--- config.mk ---
export PLATFORM = ihp-sg13g2
export DESIGN_NAME = can_bit_timing_sync_flat
export DESIGN_NICKNAME = d
export VERILOG_FILES = /design/src/rtl/can_bit_timing_sync_if.sv /design/src/rtl/can_bit_timing_sync.sv /design/src/flat_wrapper.sv
export SDC_FILE = /design/constraint.sdc
export NUM_CORES = 1
export LEC_CHECK = 0
export BUFFER_PORTS_ARGS = -buffer_cell sg13g2_buf_1
export CORE_MARGIN = 20
export CORE_UTILIZATION = 55
export DETAILED_ROUTE_END_ITERATION = 10
export GPL_TIMING_DRIVEN = 0
export PLACE_DENSITY = 0.8
export SYNTH_ARGS = -nofsm -noshare
export SYNTH_HDL_FRONTEND = slang
export SYNTH_SLANG_ARGS = --single-unit
--- constraint.sdc ---
create_clock -name clk -period 2.6 [get_ports clk]
set_input_delay 0.39 -clock clk [delete_from_list [all_inputs] [get_ports clk]]
set_output_delay 0.39 -clock clk [all_outputs]
set_load 0.02 [all_outputs]
--- src/rtl/can_bit_timing_sync_if.sv ---
// can_bit_timing_sync_if: configuration, bus input and timing strobes of the CAN bit-timing logic.
interface can_bit_timing_sync_if #(
  parameter int BRP_W  = 8,
  parameter int TSEG_W = 4,
  parameter int SJW_W  = 2
);
  logic              en;
  logic [BRP_W-1:0]  brp;
  logic [TSEG_W-1:0] tseg1;
  logic [TSEG_W-1:0] tseg2;
  logic [SJW_W-1:0]  sjw;
  logic              rx;
  logic              hard_sync_en;
  logic              tq_pulse;
  logic              bit_start;
  logic              sample_point;
  logic              sampled_bit;
  logic              resync_pulse;
  modport master (
    output en, brp, tseg1, tseg2, sjw, rx, hard_sync_en,
    input  tq_pulse, bit_start, sample_point, sampled_bit, resync_pulse
  );
  modport slave (
    input  en, brp, tseg1, tseg2, sjw, rx, hard_sync_en,
    output tq_pulse, bit_start, sample_point, sampled_bit, resync_pulse
  );
endinterface

--- src/rtl/can_bit_timing_sync.sv ---
// can_bit_timing_sync: CAN 2.0B bit timing with hard sync and SJW-limited resync.
// Define CAN_BTL_TRIPLE_SAMPLE_EN for majority-of-three sampling at the sample point.
module can_bit_timing_sync #(
  parameter int BRP_W  = 8,
  parameter int TSEG_W = 4,
  parameter int SJW_W  = 2
) (
  input logic clk,
  input logic rst_n,
  can_bit_timing_sync_if.slave bus
);
  localparam int SW = TSEG_W + 1;
  typedef enum logic [1:0] {SYNC, TSEG1, TSEG2} state_t;
  state_t           state, state_n;
  logic [BRP_W-1:0] tq_cnt, tq_cnt_n;
  logic [SW-1:0]    seg_cnt, seg_cnt_n, ext, ext_n;
  logic [SW-1:0]    t1, t2, sjw_e, err2, shorten;
  logic             rx_q, rx_q_n, edge_pending, edge_pending_n, rs_done, rs_done_n;
  logic             tq_pulse, tq_pulse_n, bit_start, bit_start_n;
  logic             sample_point, sample_point_n, resync_pulse, resync_pulse_n;
  logic             sampled_bit, sampled_bit_n;
  logic             tick, edge_tq, hard, resync, tseg2_end, sample_val;
  assign tick    = tq_cnt == bus.brp;
  assign edge_tq = edge_pending | (rx_q & ~bus.rx);
  assign hard    = tick & edge_tq & bus.hard_sync_en;
  assign resync  = tick & edge_tq & ~bus.hard_sync_en & ~rs_done & (state != SYNC);
  assign t1      = (bus.tseg1 == '0) ? SW'(1) : SW'(bus.tseg1);
  assign t2      = (bus.tseg2 == '0) ? SW'(1) : SW'(bus.tseg2);
  assign sjw_e   = SW'(bus.sjw) + SW'(1);
  assign err2    = t2 - seg_cnt + SW'(1);
  // In TSEG2 rs_done can only come from an early resync of this segment, which shortens it
  assign shorten   = (resync | rs_done) ? sjw_e : SW'(0);
  assign tseg2_end = ({1'b0, seg_cnt} + {1'b0, shorten}) >= {1'b0, t2};
`ifdef CAN_BTL_TRIPLE_SAMPLE_EN
  logic [1:0] hist;
  always_ff @(posedge clk or negedge rst_n)
    if (!rst_n) hist <= 2'b11;
    else if (!bus.en) hist <= 2'b11;
    else if (tick) hist <= {hist[0], bus.rx};
  assign sample_val = (hist[1] & hist[0]) | (bus.rx & (hist[1] | hist[0]));
`else
  assign sample_val = bus.rx;
`endif
  always_comb begin
    tq_cnt_n       = tick ? '0 : tq_cnt + BRP_W'(1);
    rx_q_n         = bus.rx;
    edge_pending_n = ~tick & edge_tq;
    state_n        = state;
    seg_cnt_n      = seg_cnt;
    ext_n          = ext;
    rs_done_n      = rs_done;
    tq_pulse_n     = tick;
    bit_start_n    = 1'b0;
    sample_point_n = 1'b0;
    resync_pulse_n = resync;
    sampled_bit_n  = sampled_bit;
    if (hard) begin
      state_n     = TSEG1;
      seg_cnt_n   = SW'(1);
      ext_n       = '0;
      rs_done_n   = 1'b0;
      bit_start_n = 1'b1;
    end else if (tick) begin
      rs_done_n = rs_done | resync;
      case (state)
        SYNC: begin
          state_n   = TSEG1;
          seg_cnt_n = SW'(1);
        end
        TSEG1: begin
          ext_n = resync ? ((seg_cnt < sjw_e) ? seg_cnt : sjw_e) : ext;
          if (seg_cnt == t1 + ext_n) begin
            state_n        = TSEG2;
            seg_cnt_n      = SW'(1);
            ext_n          = '0;
            rs_done_n      = 1'b0;
            sample_point_n = 1'b1;
            sampled_bit_n  = sample_val;
          end else
            seg_cnt_n = seg_cnt + SW'(1);
        end
        default: begin
          // Small phase error: the edge TQ itself becomes SYNC of the next bit
          if (resync && err2 <= sjw_e) begin
            state_n     = TSEG1;
            seg_cnt_n   = SW'(1);
            bit_start_n = 1'b1;
          end else if (tseg2_end) begin
            state_n     = SYNC;
            seg_cnt_n   = '0;
            bit_start_n = 1'b1;
          end else
            seg_cnt_n = seg_cnt + SW'(1);
        end
      endcase
    end
    if (!bus.en) begin
      tq_cnt_n       = '0;
      rx_q_n         = 1'b1;
      edge_pending_n = 1'b0;
      state_n        = SYNC;
      seg_cnt_n      = '0;
      ext_n          = '0;
      rs_done_n      = 1'b0;
      tq_pulse_n     = 1'b0;
      bit_start_n    = 1'b0;
      sample_point_n = 1'b0;
      resync_pulse_n = 1'b0;
      sampled_bit_n  = 1'b1;
    end
  end
  always_ff @(posedge clk or negedge rst_n)
    if (!rst_n) begin
      tq_cnt       <= '0;
      rx_q         <= 1'b1;
      edge_pending <= 1'b0;
      state        <= SYNC;
      seg_cnt      <= '0;
      ext          <= '0;
      rs_done      <= 1'b0;
      tq_pulse     <= 1'b0;
      bit_start    <= 1'b0;
      sample_point <= 1'b0;
      resync_pulse <= 1'b0;
      sampled_bit  <= 1'b1;
    end else begin
      tq_cnt       <= tq_cnt_n;
      rx_q         <= rx_q_n;
      edge_pending <= edge_pending_n;
      state        <= state_n;
      seg_cnt      <= seg_cnt_n;
      ext          <= ext_n;
      rs_done      <= rs_done_n;
      tq_pulse     <= tq_pulse_n;
      bit_start    <= bit_start_n;
      sample_point <= sample_point_n;
      resync_pulse <= resync_pulse_n;
      sampled_bit  <= sampled_bit_n;
    end
  assign bus.tq_pulse     = tq_pulse;
  assign bus.bit_start    = bit_start;
  assign bus.sample_point = sample_point;
  assign bus.resync_pulse = resync_pulse;
  assign bus.sampled_bit  = sampled_bit;
endmodule

--- src/flat_wrapper.sv ---
// flat-port wrapper written by rule: the top's interface ports become plain ports
module can_bit_timing_sync_flat 
#(
  parameter int BRP_W  = 8,
  parameter int TSEG_W = 4,
  parameter int SJW_W  = 2
)
  (clk, rst_n, bus_en, bus_brp, bus_tseg1, bus_tseg2, bus_sjw, bus_rx, bus_hard_sync_en, bus_tq_pulse, bus_bit_start, bus_sample_point, bus_sampled_bit, bus_resync_pulse);
  can_bit_timing_sync_if #(.BRP_W(BRP_W), .TSEG_W(TSEG_W), .SJW_W(SJW_W)) bus_i ();
  input logic clk;
  input logic rst_n;
  input wire logic [$bits(bus_i.en)-1:0] bus_en;
  input wire logic [$bits(bus_i.brp)-1:0] bus_brp;
  input wire logic [$bits(bus_i.tseg1)-1:0] bus_tseg1;
  input wire logic [$bits(bus_i.tseg2)-1:0] bus_tseg2;
  input wire logic [$bits(bus_i.sjw)-1:0] bus_sjw;
  input wire logic [$bits(bus_i.rx)-1:0] bus_rx;
  input wire logic [$bits(bus_i.hard_sync_en)-1:0] bus_hard_sync_en;
  output wire logic [$bits(bus_i.tq_pulse)-1:0] bus_tq_pulse;
  output wire logic [$bits(bus_i.bit_start)-1:0] bus_bit_start;
  output wire logic [$bits(bus_i.sample_point)-1:0] bus_sample_point;
  output wire logic [$bits(bus_i.sampled_bit)-1:0] bus_sampled_bit;
  output wire logic [$bits(bus_i.resync_pulse)-1:0] bus_resync_pulse;
  assign bus_i.en = bus_en;
  assign bus_i.brp = bus_brp;
  assign bus_i.tseg1 = bus_tseg1;
  assign bus_i.tseg2 = bus_tseg2;
  assign bus_i.sjw = bus_sjw;
  assign bus_i.rx = bus_rx;
  assign bus_i.hard_sync_en = bus_hard_sync_en;
  assign bus_tq_pulse = bus_i.tq_pulse;
  assign bus_bit_start = bus_i.bit_start;
  assign bus_sample_point = bus_i.sample_point;
  assign bus_sampled_bit = bus_i.sampled_bit;
  assign bus_resync_pulse = bus_i.resync_pulse;
  can_bit_timing_sync #(.BRP_W(BRP_W), .TSEG_W(TSEG_W), .SJW_W(SJW_W)) u_core (.clk(clk), .rst_n(rst_n), .bus(bus_i));
endmodule
# Word level (Yosys, flattened, before mapping)
# Index checks and enable logic that the tools add are counted.
classes:
  shift: 0
  n_mul: 0
  bitwise_logic: 13
  div: 0
  add_sub_neg: 7
  magnitude_cmp: 3
  n_mux: 51
  n_reduce_logical: 9
  n_eq_ne: 11
op_table:
  columns: ["cell", "n"]
  rows:
  - ["5-bit 2-to-1 mux", 14]
  - ["1-bit 2-to-1 mux", 25]
  - ["8-bit 2-to-1 mux", 2]
  - ["2-bit 2-to-1 mux", 6]
  - ["5-bit by 1-bit adder with 5-bit output (second input constant)", 2]
  - ["5-bit case mux with 2 select lines", 1]
  - ["8-bit by 1-bit adder with 8-bit output (second input constant)", 1]
  - ["8-bit equality test", 1]
  - ["4-bit zero test", 2]
  - ["4-bit 2-to-1 mux", 2]
  - ["1-bit AND", 7]
  - ["5-bit by 5-bit adder with 6-bit output", 1]
  - ["6-bit by 5-bit greater-or-equal comparator with 1-bit output", 1]
  - ["2-bit by 1-bit != test with 1-bit output (second input constant)", 3]
  - ["3-bit by 1-bit != test with 1-bit output (second input constant)", 2]
  - ["6-bit by 1-bit != test with 1-bit output (second input constant)", 1]
  - ["5-bit adder", 1]
  - ["5-bit equality test", 1]
  - ["5-bit <= comparator", 1]
  - ["5-bit < comparator", 1]
  - ["5-bit subtractor", 1]
  - ["4-bit by 2-bit != test with 1-bit output (second input constant)", 1]
  - ["1-bit NOT", 4]
  - ["2-bit case mux with 2 select lines", 1]
  - ["11 further kinds", 12]
totals:
  memories: 0
  output_inout_bits: 5
  mem_bits_rw: 0
  latchBits: 0
  wordCells: 106
  register_bits: 28
  inputBits: 23
  romBits: 0

# Logic depth before layout (Yosys ltp)
# Gate-level depths: netlist of run 1.
depth:
  word_depth: 17
  depth_mapped: 12
  mapped_depth_nobuf: 10

# Worst setup path before layout of run 1
# No wires, ideal clock.
synth_timing:
  kind: "input to register"
  from: "input bus_rx"
  to: "register u_core.seg_cnt[1]"
  cell_stages: 11
  path_buffers: 1
  slack_ns: 0.416
  required_ns: 2.462
  arrival_ns: 2.047
  setup_ns: 0.138
  path_cell_list: "or2_1 a221oi_1 and3_1 buf_8 nor4_2 nor4_2 a21oi_1 or3_1 a221oi_1 a221oi_1 nor4_2"
synth_between:
  elab_chain_len: 17
  elab_cells_between_ends: 24
  cone_classes: "add/sub: 2; order compare: 1; eq/ne: 2; mux: 9; bitwise: 9; reduce/logical: 1"
synth_lines:
  columns: ["item", "line_no", "source"]
  rows:
  - ["start: declaration", "flat_wrapper.sv:17", "input wire logic [$bits(bus_i.rx)-1:0] bus_rx;"]
  - ["1-bit NOT (*)", "can_bit_timing_sync.sv:24", "assign edge_tq = edge_pending | (rx_q & ~bus.rx);"]
  - ["1-bit AND (*)", "can_bit_timing_sync.sv:24", null]
  - ["1-bit OR (*)", "can_bit_timing_sync.sv:24", null]
  - ["1-bit AND (*)", "can_bit_timing_sync.sv:25, can_bit_timing_sync.sv:26", null]
  - ["1-bit AND (3 in series)", "can_bit_timing_sync.sv:26", "assign resync = tick & edge_tq & ~bus.hard_sync_en & ~rs_done & (state != SYNC);"]
  - ["1-bit OR", "can_bit_timing_sync.sv:32", "assign shorten = (resync | rs_done) ? sjw_e : SW'(0);"]
  - ["5-bit 2-to-1 mux", "can_bit_timing_sync.sv:32", null]
  - ["5-bit by 5-bit adder with 6-bit output", "can_bit_timing_sync.sv:33", "assign tseg2_end = ({1'b0, seg_cnt} + {1'b0, shorten}) >= {1'b0, t2};"]
  - ["6-bit by 5-bit greater-or-equal comparator with 1-bit output", "can_bit_timing_sync.sv:33", null]
  - ["5-bit 2-to-1 mux", "can_bit_timing_sync.sv:88", "end else if (tseg2_end) begin"]
  - ["5-bit 2-to-1 mux", "can_bit_timing_sync.sv:84", "if (resync && err2 <= sjw_e) begin"]
  - ["5-bit case mux with 2 select lines", "can_bit_timing_sync.sv:65", "case (state)"]
  - ["5-bit 2-to-1 mux", "can_bit_timing_sync.sv:63", "end else if (tick) begin"]
  - ["5-bit 2-to-1 mux", "can_bit_timing_sync.sv:57", "if (hard) begin"]
  - ["5-bit 2-to-1 mux", "can_bit_timing_sync.sv:97", "if (!bus.en) begin"]
  - ["end signal: assignment", "can_bit_timing_sync.sv:131", "seg_cnt <= seg_cnt_n;"]
  - ["end: declaration", "can_bit_timing_sync.sv:16", "logic [SW-1:0] seg_cnt, seg_cnt_n, ext, ext_n;"]
# Every way passes the cells marked *; elsewhere a longest branch is shown, timed or not. The select of a mux whose other input is x is not followed.
# A chain may end at the register's enable or synchronous reset.

# Worst setup path in the final report of run 1
layout_timing:
  from: "input bus_rx"
  to: "register u_core.ext[3]"
layout_between:
  elab_chain_len: 15
  elab_cells_between_ends: 19
  cone_classes: "add/sub: 1; eq/ne: 3; mux: 6; bitwise: 8; reduce/logical: 1"
layout_lines:
  columns: ["item", "line_no", "source"]
  rows:
  - ["1-bit NOT (*)", "can_bit_timing_sync.sv:24", null]
  - ["1-bit AND (*)", "can_bit_timing_sync.sv:24", null]
  - ["1-bit OR (*)", "can_bit_timing_sync.sv:24", null]
  - ["1-bit AND (*)", "can_bit_timing_sync.sv:25, can_bit_timing_sync.sv:26", null]
  - ["1-bit AND (3 in series)", "can_bit_timing_sync.sv:26", null]
  - ["5-bit 2-to-1 mux", "can_bit_timing_sync.sv:71", "ext_n = resync ? ((seg_cnt < sjw_e) ? seg_cnt : sjw_e) : ext;"]
  - ["5-bit adder", "can_bit_timing_sync.sv:72", "if (seg_cnt == t1 + ext_n) begin"]
  - ["5-bit equality test", "can_bit_timing_sync.sv:72", null]
  - ["5-bit 2-to-1 mux", "can_bit_timing_sync.sv:72", null]
  - ["5-bit 2-to-1 mux", "can_bit_timing_sync.sv:65", null]
  - ["5-bit 2-to-1 mux", "can_bit_timing_sync.sv:63", null]
  - ["5-bit 2-to-1 mux", "can_bit_timing_sync.sv:57", null]
  - ["5-bit 2-to-1 mux", "can_bit_timing_sync.sv:97", null]
  - ["end signal: assignment", "can_bit_timing_sync.sv:132", "ext <= ext_n;"]
  - ["end: declaration", "can_bit_timing_sync.sv:16", null]
# Marked as above.

==> results of run 1 <==
-- worst max-delay path, stage by stage --
cell and delay, ns:
buf_1 0.08, or2_1 0.12, a221oi_1 0.16, buf_1 0.15, nand3_1 0.10, buf_2 0.11, buf_1 0.15, buf_1 0.12
buf_1 0.17, and2_1 0.11, mux2_1 0.11, a21o_1 0.14, nand4_1 0.07, buf_1 0.10, buf_1 0.18, nand3_1 0.15
a21oi_1 0.11
-- power by group --
| part | switching [W] | internal [W] |
|---|---|---|
| registers | 0.0000104 | 0.000600 |
| logic | 0.0000787 | 0.0000566 |
| clock network | 0.0000880 | 0.0000712 |
-- per-layer routing --
| metal | global-route usage (%) | part of all wire (%) |
|---|---|---|
| Metal5 | 0 | 0 |
| Metal4 | 0 | 5.2 |
| Metal3 | 10.91 | 44 |
| Metal2 | 18.86 | 51 |
-- stage by stage --
stage | cells | TNS, ns | cell area (um^2)
4_1_cts | 354 | 0 | 4609
6_report | 357 | 0 | 4641
2_1_floorplan | 305 | 0 | 4217
3_3_place_gp | 331 | -0.2523 | 4405
5_1_grt | 357 | 0 | 4641
3_5_place_dp | 347 | -2.378 | 4521
-- layout make-up --
cell class | instances | area, um^2 | share of cell area, %
repair buffers | 47 | 344.7 | 7.428
multi-input cells | 247 | 2615 | 56.33
flip-flops and latches | 28 | 1372 | 29.55
plain buffers | 11 | 128.8 | 2.776
clock buffers | 5 | 72.58 | 1.564
inverters | 19 | 108.9 | 2.346
-- registers in the layout (all words and copies together), names as in the netlist --
name	cells
u_core.bus.resync_pulse	1
u_core.ext	5
u_core.bus.tq_pulse	1
u_core.bus.bit_start	1
u_core.seg_cnt	5
u_core.bus.sampled_bit	1
u_core.bus.sample_point	1
u_core.rx_q	1
u_core.state	2
u_core.rs_done	1
u_core.tq_cnt	8
u_core.edge_pending	1
-- layout by cell type (no fill, tap or decap), types with 8 or more instances in the layout --
cell      Yosys  routed
nand2_1      18      18
inv_1        16      16
nand3_1      21      21
a21o_1       11      11
buf_4         4       9
a221oi_1     10      10
buf_1         4      49
nor3_1       12      11
o21ai_1      28      28
and2_1       11      11
a21oi_1      16      16
nand4_1       8       8
xnor2_1      15      15
nor2_1       34      34
dfrbpq_1     28      28
xor2_1       13      13
-- cells by family (layout without fill, tap and decap cells) --
group | count (synthesis) | in the layout
AOI/OAI and AO/OA | 70 | 70
xor gates and xnor gates | 28 | 28
buffers and inverters | 30 | 82
DFF | 28 | 28
muxes | 5 | 5
and+or+nand+nor | 144 | 144
-- final timing paths --
check | endpoint | cells after the start | start
min in group asynchronous | u_core.ext[3]$_DFFE_PN0P_ | 2 | rst_n
setup / recovery | u_core.ext[3]$_DFFE_PN0P_ | 17 | bus_rx
hold / removal | u_core.bus.sampled_bit$_DFFE_PN1P_ | 2 | u_core.bus.sampled_bit$_DFFE_PN1P_
hold reg to reg | u_core.bus.sampled_bit$_DFFE_PN1P_ | 2 | u_core.bus.sampled_bit$_DFFE_PN1P_
max in group asynchronous | u_core.bus.tq_pulse$_DFF_PN0_ | 4 | rst_n
setup reg to reg | u_core.state[1]$_DFFE_PN0P_ | 14 | u_core.tq_cnt[6]$_DFF_PN0_
-- timing repair --
| item | in CTS | in global routing |
|---|---|---|
| pin swaps | 1 | 3 |
| gates cloned | 0 | 0 |
| setup endpoints to repair | 6 | 6 |
| resized for setup | 0 | 2 |
| setup buffers | 2 | 3 |
==> flow_summary.yaml, run 1 <==
status:
  status: "finished, final reports clean"
clocking:
  clk_path_buf_depth: 2
  cts_tree: "done"
  clk_pin_slew_worst_paths_ns: 0.05
  numCtsBuffers: 5
  cts_hold_repair.buffers: 0
  clockRootBuffer: "buf_4"
  htreeDepth: 2
  clk_latency_ns: 0.20
  cts.sinks: 28
placed_design:
  portBuffers: 26
  dp_slack_ns: -0.2870
  gp_congestion: 0.4832
  dp_hpwl_mm: 6.674
hold_path:
  hp-class: "reg2reg"
drt:
  firstDrtPassIters: 4
  drt_wl_total_mm: 8.347
  wl_metal3_mm: 3.681
  vias: 2337
  wl_metal4_um: 432
  drt_iter0_drc: 88
  drc: 0
  wl_metal2_mm: 4.234
  drt-wirelength-per-cell_um: 23.38
  vias_per_cell: 6.546
  antenna_left: 0
global_route:
  grt_max_degree: 9
  grt.total_usage_pct: 7.195
  grt-ovfl-total: 0
  grt_pass1_vias: 2247
  antenna_found_initial: 0
  grt_pass1_wl_mm: 13.38
timing:
  rsz0062_at_grt: "false"
  whs_ns: 0.3225
  slew_headroom_pct: 89.19
  skew_ns: 0.009578
  setup_viol: 0
  fin_crit_sh_pct: 93.94
  hold_viol_final: 0
  worst_pin_slew_ns: 0.2710
  drv_fanout: 0
  period_minus_slack_ns: 2.442
  drv_slew: 0
  setup_slack_ns: 0.1576
  max_freq_mhz: 409.4
floorplan:
  n_tap_cell: 0
  ioPinCount: 28
  fp-row-count: 22
  core_um2: 7265
  start_util_pct: 58.04
  die_w_um: 127.6
  die_area_um2: 16270
  die_height_um: 127.6
synth:
  synth_seq_area_share_pct: 32.53
  syn_area_um2: 4217
  synth_top_cell_area_share_pct: 32.53
  yosys-top-cells-area: "dfrbpq_1 33%, o21ai_1 6.0%, nor2_1 5.9%"
  synth_comb_area_leader: "simple AND/OR/NAND/NOR gates"
  yosys.area_share.simple_pct: 32.45
  synthCells: 305
  ys_warn_count: 1
  synth_xor_xnor_area_share_pct: 9.639
  synth_seq_cells: 28
  syn_nets: 328
  synth_compound_area_share_pct: 17.51
  muxShareOfSynthArea_pct: 2.238
  synth_area_leader_cell: "dfrbpq_1"
  synth_common_cells: "34 x nor2_1, 28 x dfrbpq_1, 28 x o21ai_1, 21 x nand3_1, 18 x nand2_1"
  ys_types: 35
  synth_flop_cell: "dfrbpq_1"
  synth.most_common_cell: "nor2_1"
  avgSynthCellArea_um2: 13.83
final_layout:
  antenna_cells: 0
  nets: 382
  nFillCells: 404
  syn2layout_area_growth_pct: 10.07
  final_core_util_pct: 63.89
  drive_above_1_share_pct: 8.123
worst_setup_path:
  cp_max_fo: 8
  end_kind: "register"
  r2r_setup_slack_ns: 0.22
  critPathLaunchType: "input pin"
  required_ns: 2.67
  arrival_ns: 2.52
  critical_path_class: "in2reg"
run:
  drv_cap: 0
power_and_ir_drop:
  power.density_nw_per_um2: 195.0
  p_total_w: 0.0009053
  p_leak_nw: 179.8
  peakVddDrop_mv: 1.675
Note: power is estimated with default switching activity, not from simulation.
==> inputs of run 2 (changes only) <==
--- a/config.mk
+++ b/config.mk
@@ -5,12 +5,13 @@
 export SDC_FILE = /design/constraint.sdc
 export NUM_CORES = 1
 export LEC_CHECK = 0
+export ABC_AREA = 1
 export BUFFER_PORTS_ARGS = -buffer_cell sg13g2_buf_1
 export CORE_MARGIN = 20
 export CORE_UTILIZATION = 55
 export DETAILED_ROUTE_END_ITERATION = 10
 export GPL_TIMING_DRIVEN = 0
-export PLACE_DENSITY = 0.8
+export PLACE_DENSITY = 0.81
 export SYNTH_ARGS = -nofsm -noshare
 export SYNTH_HDL_FRONTEND = slang
 export SYNTH_SLANG_ARGS = --single-unit
==> run 2 against run 1 <==
Effect of this change: design area shrank 8.5%; final cell count is 0.28% higher; combinational power is 7% lower; register-to-register slack gained 0.096 ns; hold slack lost 0.039 ns; global-route usage decreased by 1.1 points; die area shrank 4.6%; routed wire length shrank 19%; setup slack improved by 0.16 ns; highest routed layer unchanged.
==> flow_summary.yaml, run 2 <==
floorplan:
  start_util_pct: 58.99
  die_height_um: 124.6
  die_w_um: 124.6
  core_um2: 6668
  n_tap_cell: 0
  fp-row-count: 21
  die_area_um2: 15520
  ioPinCount: 28
placed_design:
  dp_hpwl_mm: 5.506
  portBuffers: 26
  gp_congestion: 0.4883
global_route:
  grt_pass1_wl_mm: 11.17
  grt-ovfl-total: 0
  grt.total_usage_pct: 6.108
  grt_pass1_vias: 2000
  grt_max_degree: 9
  antenna_found_initial: 0
power_and_ir_drop:
  p_sw_w: 0.0001727
  pwr-share-clk_pct: 17.5
  pwr-share-seq_pct: 68.5
  combPwrFrac_pct: 14.1
  p_leak_nw: 163.8
  p_int_w: 0.0007217
  p_total_w: 0.0008945
  peakVddDrop_mv: 1.487
  switching_share_pct: 19.30
  power.density_nw_per_um2: 210.7
worst_setup_path:
  cpPeakStageDelay_ns: 0.21
  arrival_ns: 2.37
  end_kind: "register"
  worstPathCellList: "buf_1 -> xnor2_1 -> nand2_1 -> nor2_2 -> nand4_1 -> buf_4 -> buf_1 -> nand2_2 -> nand3_1 -> o21ai_1 -> xor2_1 -> nor2_1 -> nor2_2 -> nand2_1 -> nand2_1 -> nand2_2 -> nand3_1 -> nand2_2 -> nand2_1 -> nand2_1"
  cp_num_cells: 20
  required_ns: 2.68
  cp_max_fo: 8
  worstRegToRegCells: 19
  slowest_stage: "nand3_1"
  critPathLaunchType: "input pin"
  cpMostUsedCell: "nand2_1"
  crit_family: "simple AND/OR/NAND/NOR gates"
  cp_num_buf_inv: 3
  critical_path_class: "in2reg"
timing:
  slew_headroom_pct: 86.91
  rsz0062_at_grt: "false"
  hold_viol_final: 0
  drv_slew: 0
  skew_ns: 0.003823
  worst_pin_slew_ns: 0.3282
  tns_ns: 0
  setup_viol: 0
  fin_crit_sh_pct: 87.84
  period_minus_slack_ns: 2.284
  max_freq_mhz: 437.8
  drv_fanout: 0
drt:
  vias_per_cell: 5.673
  vias: 2031
  drt_wl_total_mm: 6.720
  drc: 0
  drt-wirelength-per-cell_um: 18.77
  drt_iter0_drc: 41
  firstDrtPassIters: 4
  antenna_left: 0
clocking:
  cts-resized-gates: 0
  clockRootBuffer: "buf_4"
  clk_latency_ns: 0.20
  cts_setup_buffers: 0
  clk_path_buf_depth: 2
  numCtsBuffers: 5
  cts_hold_repair.buffers: 0
  cts_tree: "done"
  htreeDepth: 2
  cts.sinks: 28
  clk_pin_slew_worst_paths_ns: 0.05
synth:
  synth_seq_cells: 28
  synth_top_cell_area_share_pct: 34.87
  syn_area_um2: 3934
  avgSynthCellArea_um2: 12.29
  syn_nets: 343
  synth_seq_area_share_pct: 34.87
  synth_area_leader_cell: "dfrbpq_1"
  synth_flop_cell: "dfrbpq_1"
  synthCells: 320
  ys_warn_count: 1
  ys_types: 27
  yosys-top-cells-area: "dfrbpq_1 35%, nand2_1 14%, xnor2_1 8.1%"
  synth.most_common_cell: "nand2_1"
  synth_common_cells: "77 x nand2_1, 39 x inv_1, 36 x nor2_1, 28 x dfrbpq_1, 22 x xnor2_1"
final_layout:
  top_regs: "u_core.tq_cnt (8), u_core.ext (5), u_core.seg_cnt (5)"
  syn2layout_area_growth_pct: 7.934
  final_common_cell: "nand2_1"
  largest_register_ffs: 8
  regMostFlops: "u_core.tq_cnt"
  nets: 383
  antenna_cells: 0
  drive_above_1_share_pct: 8.939
  nFillCells: 392
  mostFrequentLayoutCells: "77 x nand2_1, 39 x inv_1, 36 x nor2_1"
hold_path:
  holdPathStages: 1
  hp-class: "reg2reg"
status:
  status: "finished, final reports clean"
run:
  drv_cap: 0
-- run 2: cell count changes after synthesis, sizes merged, moves of 8 or more --
cell,previous run,this run
nor4,9,1
a21o,11,2
inv,19,41
buf,11,3
xor2,13,2
o21ai,28,14
and2,11,2
a221oi,10,0
nand2,20,91
-- run 2: layer usage --
layer,up-vias,GRT usage (%),wire [um]
Metal5,-,0,0
Metal4,0,0,110
Metal1,1114,-,-
Metal3,38,10.08,2916
Metal2,879,14.93,3692
-- run 2: final timing paths --
kind / startpoint / slack [ns] / end
min in group asynchronous: rst_n / 0.67 / u_core.edge_pending$_DFF_PN0_
max in group asynchronous: rst_n / 1.83 / u_core.bus.resync_pulse$_DFF_PN0_
max: bus_brp[7] / 0.32 / u_core.state[0]$_DFFE_PN0P_
min: u_core.ext[4]$_DFFE_PN0P_ / 0.28 / u_core.ext[4]$_DFFE_PN0P_
max reg2reg: u_core.tq_cnt[6]$_DFF_PN0_ / 0.32 / u_core.state[0]$_DFFE_PN0P_
min reg2reg: u_core.ext[4]$_DFFE_PN0P_ / 0.28 / u_core.ext[4]$_DFFE_PN0P_
-- run 2: cell type report --
| class | count | area [um^2] | share of cell area (%) |
|---|---|---|---|
| multi-input combinational | 248 | 2273 | 53.55 |
| timing repair buffer | 33 | 239.5 | 5.641 |
| inverter | 41 | 226.8 | 5.342 |
| clock buffer | 5 | 72.58 | 1.709 |
| buffer | 3 | 61.69 | 1.453 |
| sequential | 28 | 1372 | 32.31 |
-- run 2: kinds of logic after synthesis --
logic type,share of synthesized area [%]
and+or+nand+nor,38.93
buffers and inverters,7.334
AOI/OAI and AO/OA,10.01
DFF,34.87
xor gates and xnor gates,8.856
-- run 2: metrics by stage --
stage / std cells / hold WS [ns] / util (%) / setup WS (ns) / instance area (um^2)
floorplan: 320 / 0.2599 / - / 0.6336 / 3934
global placement: 346 / 0.2707 / 61.82 / 0.3215 / 4122
detailed placement: 353 / 0.2758 / 62.59 / 0.1656 / 4173
CTS: 358 / 0.2875 / 63.67 / 0.3637 / 4246
global route: 358 / 0.2951 / 63.67 / 0.09505 / 4246
finish: 358 / 0.2838 / 63.67 / 0.3161 / 4246
-- run 2: power groups by stage --
stage	combinational, W	sequential, W	clock (W)
after floorplan	0.0000901	0.000617	0
after global placement	0.000119	0.000620	0
after detailed placement	0.000125	0.000621	0
after CTS	0.000125	0.000612	0.000161
after global routing	0.000141	0.000613	0.000174
final	0.000126	0.000613	0.000156
